[config.mk]
export PLATFORM = asap7
export DESIGN_NAME = video_timing_gen
export DESIGN_NICKNAME = d
export VERILOG_FILES = /design/src/rtl/video_timing_gen.sv
export SDC_FILE = /design/constraint.sdc
export NUM_CORES = 1
export LEC_CHECK = 0
export ABC_AREA = 1
export BUFFER_PORTS_ARGS = -buffer_cell BUFx2_ASAP7_75t_R
export CAP_MARGIN = 20
export CORE_MARGIN = 1.5
export CORE_UTILIZATION = 53
export CORNER = TC
export DETAILED_ROUTE_END_ITERATION = 8
export PLACE_DENSITY = 0.91
export SETUP_SLACK_MARGIN = 15.0
export SYNTH_ARGS = -nofsm -noshare
export SYNTH_HDL_FRONTEND = slang
export SYNTH_SLANG_ARGS = --single-unit
[constraint.sdc]
# times in ps, capacitances in fF
create_clock -name i_clk -period 300 [get_ports i_clk]
set_input_delay 30 -clock i_clk [delete_from_list [all_inputs] [get_ports i_clk]]
set_output_delay 30 -clock i_clk [all_outputs]
set_load 10 [all_outputs]
[src/rtl/video_timing_gen.sv]
// Raster timing generator for the DVI output path.
// Issues pixel-fetch coordinates, then delays sync/blank by the pixel source's
// fixed latency so they line up with the RGB data it returns.
module video_timing_gen #(
  parameter int   p_h_active      = 640,
  parameter int   p_h_front       = 16,
  parameter int   p_h_sync        = 96,
  parameter int   p_h_back        = 48,
  parameter int   p_v_active      = 480,
  parameter int   p_v_front       = 10,
  parameter int   p_v_sync        = 2,
  parameter int   p_v_back        = 33,
  parameter logic p_hsync_pol     = 1'b0,
  parameter logic p_vsync_pol     = 1'b0,
  parameter int   p_fetch_latency = 2,
  localparam int  h_total         = p_h_active + p_h_front + p_h_sync + p_h_back,
  localparam int  v_total         = p_v_active + p_v_front + p_v_sync + p_v_back,
  localparam int  h_w             = $clog2(h_total),
  localparam int  v_w             = $clog2(v_total)
) (
  input  logic                 i_clk,
  input  logic                 i_rst_n,
  output logic [h_w-1:0]       o_fetch_x,
  output logic [v_w-1:0]       o_fetch_y,
  output logic                 o_fetch_en,
  output logic                 o_frame_start,
  output logic                 o_line_start,
  input  logic [2:0][7:0]      i_data,
  output logic                 o_hsync,
  output logic                 o_vsync,
  output logic                 o_blank,
  output logic [2:0][7:0]      o_data
);

  // Reject configurations that would produce a degenerate raster or an
  // alignment pipeline deeper than the pixel sources we support.
  if (p_h_active <= 0 || p_h_front <= 0 || p_h_sync <= 0 || p_h_back <= 0 ||
      p_v_active <= 0 || p_v_front <= 0 || p_v_sync <= 0 || p_v_back <= 0 ||
      p_fetch_latency < 0 || p_fetch_latency > 8) begin : g_bad_cfg
    $error("video_timing_gen: illegal timing configuration");
  end

  // Counter boundaries, pre-sized to the counter widths.
  localparam logic [h_w-1:0] h_last_c       = h_w'(h_total - 1);
  localparam logic [h_w-1:0] h_active_c     = h_w'(p_h_active);
  localparam logic [h_w-1:0] h_sync_start_c = h_w'(p_h_active + p_h_front);
  localparam logic [h_w-1:0] h_sync_end_c   = h_w'(p_h_active + p_h_front + p_h_sync);
  localparam logic [v_w-1:0] v_last_c       = v_w'(v_total - 1);
  localparam logic [v_w-1:0] v_active_c     = v_w'(p_v_active);
  localparam logic [v_w-1:0] v_sync_start_c = v_w'(p_v_active + p_v_front);
  localparam logic [v_w-1:0] v_sync_end_c   = v_w'(p_v_active + p_v_front + p_v_sync);

  logic [h_w-1:0] h_cnt_reg, h_cnt_next;
  logic [v_w-1:0] v_cnt_reg, v_cnt_next;
  logic           h_wrap, v_wrap;
  logic           fetch_en;
  logic           hs_raw, vs_raw, blank_raw;
  logic           hs_dly, vs_dly, blank_dly;

  // Next raster position: x wraps every line, y advances only on an x wrap.
  always_comb begin
    h_wrap     = (h_cnt_reg == h_last_c);
    v_wrap     = (v_cnt_reg == v_last_c);
    h_cnt_next = h_wrap ? '0 : h_cnt_reg + h_w'(1);
    v_cnt_next = v_cnt_reg;
    if (h_wrap) begin
      v_cnt_next = v_wrap ? '0 : v_cnt_reg + v_w'(1);
    end
  end

  // Raster position registers; reset parks the raster at (0, 0).
  always_ff @(posedge i_clk or negedge i_rst_n) begin
    if (!i_rst_n) begin
      h_cnt_reg <= '0;
      v_cnt_reg <= '0;
    end else begin
      h_cnt_reg <= h_cnt_next;
      v_cnt_reg <= v_cnt_next;
    end
  end

  // Fetch-stage outputs come straight off the counters, with no added delay.
  assign o_fetch_x     = h_cnt_reg;
  assign o_fetch_y     = v_cnt_reg;
  assign fetch_en      = (h_cnt_reg < h_active_c) && (v_cnt_reg < v_active_c);
  assign o_fetch_en    = fetch_en;
  assign o_frame_start = (h_cnt_reg == '0) && (v_cnt_reg == '0);
  assign o_line_start  = (h_cnt_reg == '0);

  // Raw timing flags are kept as "asserted" booleans; polarity is applied only
  // at the output register. vsync covers whole lines, blanking pixels included.
  assign hs_raw    = (h_cnt_reg >= h_sync_start_c) && (h_cnt_reg < h_sync_end_c);
  assign vs_raw    = (v_cnt_reg >= v_sync_start_c) && (v_cnt_reg < v_sync_end_c);
  assign blank_raw = ~fetch_en;

  // Delay the raw flags by the fetch latency so they meet the returned pixel.
  if (p_fetch_latency == 0) begin : g_no_delay
    assign hs_dly    = hs_raw;
    assign vs_dly    = vs_raw;
    assign blank_dly = blank_raw;
  end else begin : g_delay
    logic [p_fetch_latency-1:0] hs_pipe_reg, vs_pipe_reg, blank_pipe_reg;
    logic [p_fetch_latency-1:0] hs_pipe_next, vs_pipe_next, blank_pipe_next;

    for (genvar gi = 0; gi < p_fetch_latency; gi++) begin : g_stage
      if (gi == 0) begin : g_head
        assign hs_pipe_next[gi]    = hs_raw;
        assign vs_pipe_next[gi]    = vs_raw;
        assign blank_pipe_next[gi] = blank_raw;
      end else begin : g_tail
        assign hs_pipe_next[gi]    = hs_pipe_reg[gi-1];
        assign vs_pipe_next[gi]    = vs_pipe_reg[gi-1];
        assign blank_pipe_next[gi] = blank_pipe_reg[gi-1];
      end
    end

    // Shift the flags one stage per pixel; reset fills the pipe with idle
    // (sync deasserted, blanked) so no stale pulse escapes after reset.
    always_ff @(posedge i_clk or negedge i_rst_n) begin
      if (!i_rst_n) begin
        hs_pipe_reg    <= '0;
        vs_pipe_reg    <= '0;
        blank_pipe_reg <= '1;
      end else begin
        hs_pipe_reg    <= hs_pipe_next;
        vs_pipe_reg    <= vs_pipe_next;
        blank_pipe_reg <= blank_pipe_next;
      end
    end

    assign hs_dly    = hs_pipe_reg[p_fetch_latency-1];
    assign vs_dly    = vs_pipe_reg[p_fetch_latency-1];
    assign blank_dly = blank_pipe_reg[p_fetch_latency-1];
  end

  // Output register: apply sync polarity and force black while blanked.
  always_ff @(posedge i_clk or negedge i_rst_n) begin
    if (!i_rst_n) begin
      o_hsync <= ~p_hsync_pol;
      o_vsync <= ~p_vsync_pol;
      o_blank <= 1'b1;
      o_data  <= '0;
    end else begin
      o_hsync <= hs_dly ? p_hsync_pol : ~p_hsync_pol;
      o_vsync <= vs_dly ? p_vsync_pol : ~p_vsync_pol;
      o_blank <= blank_dly;
      o_data  <= blank_dly ? '0 : i_data;
    end
  end

endmodule

# After elaboration in Yosys (flattened, before gate mapping)
# Index checks and enable logic that the tools add are counted.
# word_totals
regBits	53
output_inout_bits	50
elab_cells	33
# classes
add_sub_neg	2
magnitude_cmp	6
eq_ne	2
muxes	5
n_bitwise	1
reduce_logical	6
# ops
cell	n
$mux W24	1
$add A10 B1 Y10 const B	2
$eq A10 B10 Y1 const B	2
$logic_not A10 Y1	2
$lt A10 B10 Y1 const B	2
$lt A10 B9 Y1 const B	2
$mux W10	2
$ge A10 B10 Y1 const B	1
$ge A10 B9 Y1 const B	1
$logic_and A1 B1 Y1	4
$mux W1	2
$not A1 Y1	1

# Logic depth before layout (Yosys ltp)
# Gate-level depths: netlist of the first run.
# depth
word_depth	3
depth_mapped	8
ltp_nobuf	7

# Least setup slack after synthesis of the first run
# OpenSTA, ideal clock, no wires.
# synth_path
path_kind	register to register
from	register h_cnt_reg[9], in the netlist o_fetch_x[9]
to	register g_delay.blank_pipe_reg[0]
setup_time_ps	28.1
arrival_ps	254.8
required_ps	271.9
path_slack_ps	17.1
stages_incl_launch_ff	6
n_path_buf	0
period_less_slack_ps	282.9
cell_sequence	DFFASRHQNx1 -> INVx1 -> AND3x1 -> INVx1 -> AND3x1 -> INVx1
# synth_via
elab_chain_len	3
# synth_lines
item	line_no	rtl
start, declared	53	logic [h_w-1:0] h_cnt_reg, h_cnt_next;
start signal, assigned	77	h_cnt_reg <= h_cnt_next;
$lt A10 B10 Y1	85	assign fetch_en = (h_cnt_reg < h_active_c) && (v_cnt_reg < v_active_c);
$logic_and A1 B1 Y1	85	
via o_fetch_en	25	output logic o_fetch_en,
$not A1 Y1	94	assign blank_raw = ~fetch_en;
via blank_raw	57	logic hs_raw, vs_raw, blank_raw;
end signal, assigned	127	blank_pipe_reg <= blank_pipe_next;
end, declared	102	logic [p_fetch_latency-1:0] hs_pipe_reg, vs_pipe_reg, blank_pipe_reg;
# The timed path passes the listed nets, and every way through them passes these cells.
# A chain may end at the register's enable or synchronous reset.

# Final worst setup path of the first run
# layout_path
from	register h_cnt_reg[7], in the netlist o_fetch_x[7]
to	output port o_frame_start
# layout_via
elab_chain_len	2
# layout_lines
item	line_no	rtl
$logic_not A10 Y1	87	assign o_frame_start = (h_cnt_reg == '0) && (v_cnt_reg == '0);
$logic_and A1 B1 Y1	87	
end, declared	26	output logic o_frame_start,
# Every way passes these cells.

==> results of run 1 <==
==> per-layer routing <==
layer / global-route usage / vias up
M5: 0.01979 / 0
M4: 0.03247 / 33
M6: 0 / 0
M7: 0 / -
M2: 0.1544 / 1411
M3: 0.1649 / 160
M1: - / 1002
==> synthesized netlist by cell type, drive strengths merged <==
cell / number
AND2: 28
AND3: 9
AND4: 2
AND5: 1
AO21: 2
AOI21: 5
AOI22: 2
BUF: 5
DFFASRHQN: 53
INV: 59
NAND2: 19
NAND3: 4
NOR2: 19
NOR3: 2
OA21: 3
OAI21: 3
OR5: 1
TIEHI: 1
XOR2: 9
==> worst paths after layout <==
check,from,endpoint,slack [ps],depth (start not counted)
hold reg to reg,g_delay.vs_pipe_reg[1]$_DFF_PN0_,o_vsync$_DFF_PN1_,34,0
hold / removal,i_data[6],o_data[6]$_DFF_PN0_,14,4
setup / recovery,o_fetch_x[7]$_DFF_PN0_,o_frame_start,17,5
max in group asynchronous,i_rst_n,o_fetch_x[0]$_DFF_PN0_,209,5
setup reg to reg,o_fetch_x[3]$_DFF_PN0_,o_fetch_y[8]$_DFFE_PN0P_,38,7
min in group asynchronous,i_rst_n,o_blank$_DFF_PN1_,14,4
==> through the flow <==
step | hold slack (ps) | cells
detailed placement | 41.30 | 410
global route | 10.11 | 485
global placement | 40.87 | 410
floorplan | 3.332 | 279
finish | 13.88 | 485
CTS | 13.09 | 484
==> report_power, final <==
part	switching, mW	internal, mW
Clock	0.0676	0.0238
Combinational	0.0363	0.0226
Sequential	0.00146	0.145
Total	0.105	0.192
==> cell usage in the layout (no fill, tap or decap) <==
cell and n:
BUFx2 131, INVx1 53, DFFASRHQNx1 53, TIEHIx1 53, AND2x2 27, BUFx3 18
NAND2x1 16, NOR2x1 14, XOR2x2 9, AND3x1 8, INVx2 6, NOR2x2 5
AOI21x1 5, NAND3x1 4, NAND2x2 3, OA21x2 3, OAI21x1 3, NOR3x1 2
AOI22x1 2, INVx4 2, BUFx6f 2, AND2x4 1, AO21x2 1, AO21x1 1
AND3x2 1, AND4x2 1, AND4x1 1, OR5x1 1, AND5x1 1
==> cell type report <==
| type | instances | area share |
|---|---|---|
| clock inverter | 2 | 0.003497 |
| multi-input combinational | 109 | 0.2334 |
| timing repair buffer | 145 | 0.2194 |
| tap | 58 | 0.03380 |
| clock buffer | 6 | 0.008741 |
| sequential | 53 | 0.4015 |
| tie | 53 | 0.04633 |
| inverter | 59 | 0.05332 |
==> tightest hold or removal path, cell delays in order <==
cell and delay, ps:
BUFx2 15, BUFx2 17, BUFx2 17, AND2x2 19
==> cell families (layout without fill, tap and decap cells) <==
| logic type | count (synthesis) | in the layout |
|---|---|---|
| simple gates | 85 | 85 |
| buf+inv | 64 | 212 |
| flops | 53 | 53 |
| compound gates | 15 | 15 |
| xor+xnor | 9 | 9 |
| other cells | 1 | 53 |
==> timing repair <==
action                                  4_1_cts  5_1_grt
hold buffers                                 52        0
setup buffers                                14        1
gates resized for setup                       5        3
endpoints found under the setup margin        3        2
endpoints found under the hold margin        47        0
pin swaps                                     2        2
==> results.tsv, run 1 <==
metric	value	unit
max cap viols	0	
clock tree buffer depth	2	
drt first-iter violations	28	
number of port buffers	75	
Largest register FFs	24	
Slew Limit Headroom	0.4983	
area post-placement	44.15	µm²
clock sink count	53	
post-synthesis adder-cell area fraction	0	
Final Util	0.7890	
YS warnings	1	
Core Box Area	63.42	µm²
VDD IR max	2.498	mV
pin count of the biggest net entering global routing	26	
synth-to-layout area growth	42.58	%
worst skew pair latency	58	ps
share of layout cells above drive strength 1	0.4918	
Power Density	5937	mW/mm²
register area	20.09	µm²
top cell type by total area after synthesis	DFFASRHQNx1	
gr ovfl total	0	
worst slew pin tran	160.6	ps
post-synth cell types	28	
main combinational cell family by area after synthesis	simple AND/OR/NAND/NOR gates	
top layer in use	M5	
Multi-input gate area	11.68	µm²
final instance area	50.04	µm²
minimum clock period	283.4	ps
num rows	29	
CTS tree	built	
Clock Pin Slew Worst Setup and Hold Paths	50	ps
largest reg by FF count	o_data	
antenna-violating nets left	0	
first-pass GRT wire length	1223	µm
Hold Violations, Final	0	
synthesized area	35.09	µm²
H-tree depth	2	
top cells by area, synth	DFFASRHQNx1, AND2x2, INVx1	
Syn Inst Count	227	
final setup violation count	0	
nets@finish	452	
Design Power	0.2971	mW
setup_tns	0	ps
min setup slack post-route	16.64	ps
f_max	3.529	GHz
M3 routed WL	378	µm
vias in the first global route	2560	
Total GRT Usage	0.07666	
Setup crit start kind	register	
Vert. Die Dim	11.14	µm
root buf cell	BUFx2	
Synth Area per Inst	0.1546	µm²
Crit. End Element	primary output	
post-DP HPWL	518.5	µm
Simple-Gate Fraction of Synth Area	0.2422	
routed vias/inst	5.373	
Initial Util	0.5533	
gpl congestion	0.5169	
Arr. time, crit path	253	ps
compound-gate portion of the synthesized area	0.04902	
flops & latches, synth	53	
Final Slew Violations	0	
sequential area share after synthesis	0.5725	
unrepaired setup endpoints after global routing	yes	
crit path cell chain	AND4x2 > NAND3x1 > INVx1 > AND3x1 > BUFx6f	
worst slack at placement	40.31	ps
routed len/inst	1.555	µm
I/O Pins	76	
HP Class	input port to register	
Worst EP required	270	ps
outcome	finished clean	
worst-path fanout max	3	
Routed WL	754	µm
Final Skew	6.553	ps
top-area cell type share of the netlist area	0.5725	
Pleak	38.90	nW
diodes inserted	0	
Fillers	278	
DRC	0	
delay-heaviest family, CP	simple AND/OR/NAND/NOR gates	
Die W	11.14	µm
buffers plus inverters on the worst setup path	2	
XOR/XNOR Fraction of Synth Area	0.04113	
drt pass-1 iters	2	
die area	124.0	µm²
vias	2606	
M4 WL	80	µm
slowest stage cell, crit path	DFFASRHQNx1	
slowest cell delay on critical path	78	ps
Tcrit/Tclk final	0.9445	
M2 WL	265	µm
Setup Crit Path Kind	register to primary output	
CTS buffer count	5	
(Power assumes the default switching activity.)
==> run 2, diff against run 1 <==
--- a/config.mk
+++ b/config.mk
@@ -9,10 +9,10 @@
 export BUFFER_PORTS_ARGS = -buffer_cell BUFx2_ASAP7_75t_R
 export CAP_MARGIN = 20
 export CORE_MARGIN = 1.5
-export CORE_UTILIZATION = 53
+export CORE_UTILIZATION = 50
 export CORNER = TC
 export DETAILED_ROUTE_END_ITERATION = 8
-export PLACE_DENSITY = 0.91
+export PLACE_DENSITY = 0.87
 export SETUP_SLACK_MARGIN = 15.0
 export SYNTH_ARGS = -nofsm -noshare
 export SYNTH_HDL_FRONTEND = slang
==> results.tsv, run 2 (same netlist as run 1, synthesis figures left out) <==
metric	value	unit
Setup crit start kind	register	
diodes inserted	0	
flop2flop setup slack	42	ps
root buf cell	BUFx2	
min setup slack post-route	13.42	ps
CTS buffer count	5	
CTS tree	built	
die area	129.4	µm²
synth-to-layout area growth	40.96	%
antenna-violating nets left	0	
post-DP HPWL	506.7	µm
most common cell after layout, fill and taps aside	BUFx2	
Pleak	37.86	nW
Hold Violations, Final	0	
Worst EP required	270	ps
minimum clock period	286.6	ps
gpl congestion	0.5061	
first-pass GRT wire length	1138	µm
final std cells w/o fill	478	
Fillers	320	
nets@finish	443	
worst slew pin tran	170.4	ps
routed vias/inst	5.215	
Vert. Die Dim	11.38	µm
delay-heaviest family, CP	simple AND/OR/NAND/NOR gates	
Routed WL	716	µm
gr ovfl total	0	
number of port buffers	75	
worst skew pair latency	58	ps
Largest register FFs	24	
final hold slack	4.148	ps
share of layout cells above drive strength 1	0.4809	
Power Density	5951	mW/mm²
final setup violation count	0	
Arr. time, crit path	257	ps
max cap viols	0	
unrepaired setup endpoints after global routing	yes	
Crit. End Element	primary output	
routed len/inst	1.498	µm
H-tree depth	2	
pin count of the biggest net entering global routing	36	
f_max	3.489	GHz
crit path cell chain	NOR2x1 > NAND3x1 > AND3x2 > BUFx6f	
drt pass-1 iters	3	
HP Class	input port to asynchronous set/reset pin	
Reg2Reg Depth	7	
reg2reg end	o_fetch_y[8]$_DFFE_PN0P_	
largest reg by FF count	o_data	
setup_tns	0	ps
most frequent cells in the layout	BUFx2, INVx1, DFFASRHQNx1, TIEHIx1, AND2x2	
num rows	30	
Core Box Area	67.36	µm²
slowest stage cell, crit path	DFFASRHQNx1	
Slew Limit Headroom	0.4675	
Initial Util	0.5210	
vias in the first global route	2470	
placed cells	411	
Die W	11.38	µm
reg-to-reg startpoint	o_fetch_x[0]$_DFF_PN0_	
drt first-iter violations	100	
clock tree buffer depth	2	
outcome	finished clean	
Final Skew	5.714	ps
vias	2493	
Setup Crit Path Kind	register to primary output	
Tcrit/Tclk final	0.9553	
worst slack at placement	43.94	ps
Total GRT Usage	0.06892	
Clock Pin Slew Worst Setup and Hold Paths	47	ps
worst-path fanout max	4	
Final Slew Violations	0	
Final Util	0.7344	
slowest cell delay on critical path	79	ps
DRC	0	
clock sink count	53	
VDD IR max	2.378	mV
buffers plus inverters on the worst setup path	1	
I/O Pins	76	
[run 2: cell types whose count changed in the layout (fill, tap and decap cells not counted)]
cell	before	now
BUFx2	131	128
BUFx3	18	10
BUFx6f	2	4
[run 2: cell type report]
| type | instances | area, µm² | share of cell area |
|---|---|---|---|
| Sequential cell | 53 | 20.09 | 0.4061 |
| Timing Repair Buffer | 136 | 10.35 | 0.2093 |
| Tap cell | 60 | 1.750 | 0.03537 |
| Clock buffer | 6 | 0.4374 | 0.008842 |
| Multi-Input combinational cell | 109 | 11.68 | 0.2361 |
| Tie cell | 53 | 2.318 | 0.04686 |
| Clock inverter | 2 | 0.1750 | 0.003537 |
| Inverter | 59 | 2.668 | 0.05393 |
[run 2: worst max path at each step]
stage,startpoint,end,slack [ps],cells past startpoint
6_report,o_fetch_y[6]$_DFFE_PN0P_,o_fetch_en,13,4
5_1_grt,o_fetch_x[7]$_DFF_PN0_,o_frame_start,3,5
4_1_cts,o_fetch_y[6]$_DFFE_PN0P_,o_fetch_en,11,4
3_5_place_dp,o_fetch_x[0]$_DFF_PN0_,o_fetch_y[0]$_DFFE_PN0P_,44,6
3_3_place_gp,o_fetch_x[8]$_DFF_PN0_,o_frame_start,51,5
2_1_floorplan,o_fetch_x[9]$_DFF_PN0_,g_delay.blank_pipe_reg[0]$_DFF_PN1_,17,5
[run 2: where the power goes]
group          switching (mW)  total [mW]  internal (mW)
combinational          0.0357      0.0578         0.0221
clock                  0.0660      0.0898         0.0238
sequential            0.00146       0.147          0.145
total                   0.103       0.294          0.191
[run 2: metal layers]
layer  track usage  vias to the layer above  wire (µm)
M7               0                        -          0
M6               0                        0          0
M5         0.02165                        0         29
M4         0.02667                       28         79
M3          0.1355                      155        342
M2          0.1543                     1326        264
M1               -                      984          -
[run 2: timing repair]
item                                   CTS  global route
setup buffers                           10             0
endpoints found under the hold margin   53             0
pin swaps                                4             2
hold buffers                            49             0
resized for setup                        7             1
setup endpoints to repair                3             2
[run 2: per-stage QoR]
step,total power [mW],area (µm²)
after global placement,0.1984,44.18
after global routing,0.3043,49.47
after detailed placement,0.1989,44.18
after floorplan,0.1824,37.37
final,0.2944,49.47
after CTS,0.2966,49.46
==> run 3, diff against run 2 <==
--- a/config.mk
+++ b/config.mk
@@ -8,7 +8,7 @@
 export ABC_AREA = 1
 export BUFFER_PORTS_ARGS = -buffer_cell BUFx2_ASAP7_75t_R
 export CAP_MARGIN = 20
-export CORE_MARGIN = 1.5
+export CORE_MARGIN = 1
 export CORE_UTILIZATION = 50
 export CORNER = TC
 export DETAILED_ROUTE_END_ITERATION = 8
==> results.tsv, run 3 (same netlist as run 1, synthesis figures left out) <==
metric	value	unit
Largest register FFs	24	
Tcrit/Tclk final	0.9508	
vias	2623	
Initial Util	0.5210	
vias in the first global route	2562	
max cap viols	0	
first-pass GRT wire length	1204	µm
final setup violation count	0	
Crit. End Element	primary output	
post-DP HPWL	490.4	µm
share of layout cells above drive strength 1	0.4988	
Power Density	5856	mW/mm²
Setup Crit Path Kind	register to primary output	
HP Class	input port to register	
Final Slew Violations	0	
worst-path fanout max	3	
gr ovfl total	0	
H-tree depth	2	
Setup crit start kind	register	
Hold Violations, Final	0	
f_max	3.506	GHz
Die W	10.38	µm
diodes inserted	0	
Final Skew	5.795	ps
Arr. time, crit path	255	ps
largest reg by FF count	o_data	
most frequent cells in the layout	BUFx2, DFFASRHQNx1, TIEHIx1	
drt first-iter violations	32	
number of port buffers	75	
Routed WL	753	µm
synth-to-layout area growth	43.79	%
drt pass-1 iters	4	
minimum clock period	285.2	ps
min-delay src	i_data[7]	
Slew Limit Headroom	0.5075	
Vert. Die Dim	10.38	µm
I/O Pins	76	
reg2reg end	o_fetch_y[8]$_DFFE_PN0P_	
unrepaired setup endpoints after global routing	yes	
flop2flop setup slack	34	ps
outcome	finished clean	
root buf cell	BUFx2	
antenna-violating nets left	0	
reg-to-reg startpoint	o_fetch_x[3]$_DFF_PN0_	
hold worst-path end	o_data[7]$_DFF_PN0_	
Final Util	0.7491	
setup_tns	0	ps
Core Box Area	67.36	µm²
routed vias/inst	5.342	
pin count of the biggest net entering global routing	26	
Total GRT Usage	0.08629	
clock tree buffer depth	2	
CTS tree	built	
nets@finish	456	
gpl congestion	0.5099	
Worst EP required	270	ps
worst skew pair latency	57	ps
clock sink count	53	
hold depth	4	
Clock Pin Slew Worst Setup and Hold Paths	48	ps
num rows	30	
Design Power	0.2955	mW
die area	107.7	µm²
VDD IR max	2.410	mV
Pleak	39.76	nW
worst slew pin tran	157.6	ps
DRC	0	
CTS buffer count	5	
Reg2Reg Depth	7	
routed len/inst	1.534	µm
most common cell after layout, fill and taps aside	BUFx2	
==> run 3: cell types whose count changed in the layout (fill, tap and decap cells not counted) <==
cell and change:
BUFx2 +3, BUFx6f -2, INVx1 -1, INVx2 +1, BUFx3 +12
==> run 3: worst max path at each step <==
stage	startpoint	to	slack, ps
detailed placement	o_fetch_x[0]$_DFF_PN0_	o_fetch_y[7]$_DFFE_PN0P_	41
global route	o_fetch_x[7]$_DFF_PN0_	o_frame_start	8
global placement	o_fetch_x[8]$_DFF_PN0_	o_frame_start	51
CTS	o_fetch_y[7]$_DFFE_PN0P_	o_frame_start	12
finish	o_fetch_x[7]$_DFF_PN0_	o_frame_start	15
floorplan	o_fetch_x[9]$_DFF_PN0_	g_delay.blank_pipe_reg[0]$_DFF_PN1_	17
==> run 3: layer usage <==
metal  global-route usage  vias up  wire length [µm]
M1                      -     1010                 -
M2                 0.1807     1394               253
M3                 0.1890      189               397
M4                0.02715       30                76
M5                0.02205        0                25
M6                      0        0                 0
M7                      0        -                 0
==> run 3: area by class of cell <==
cell class,instances,area (µm²)
sequential,53,20.09
fill,302,16.90
multi-input combinational,109,11.68
timing repair buffer,149,11.33
inverter,59,2.683
tie,53,2.318
tap,60,1.750
clock buffer,6,0.4374
clock inverter,2,0.1750
==> run 3: stage by stage <==
step	instance area, µm²	setup slack [ps]	hold WS (ps)	cells
floorplan	37.37	17.09	3.332	279
global placement	44.21	50.82	40.91	412
detailed placement	44.21	41.25	41.76	412
CTS	49.79	11.76	13.30	485
global route	50.46	7.901	11.47	491
finish	50.46	14.75	14.61	491
==> run 3: what timing repair did <==
item                                    CTS  global route
setup buffers                            13             6
pin swaps                                 0             2
hold endpoints to repair                 46             0
hold buffers                             52             0
gates resized for setup                   3             6
endpoints found under the setup margin    3             2
==> run 3: critical path: stages, from the launching register on <==
cell and delay (ps):
DFFASRHQNx1 77, AND4x2 43, NAND3x1 10, INVx1 13, AND3x1 29, BUFx6f 25
==> run 3: power by group <==
part	leakage, nW	total (mW)	switching, mW	internal [mW]
clock network	0.614	0.0897	0.0660	0.0238
registers	8.75	0.147	0.00149	0.145
logic	30.4	0.0590	0.0363	0.0226
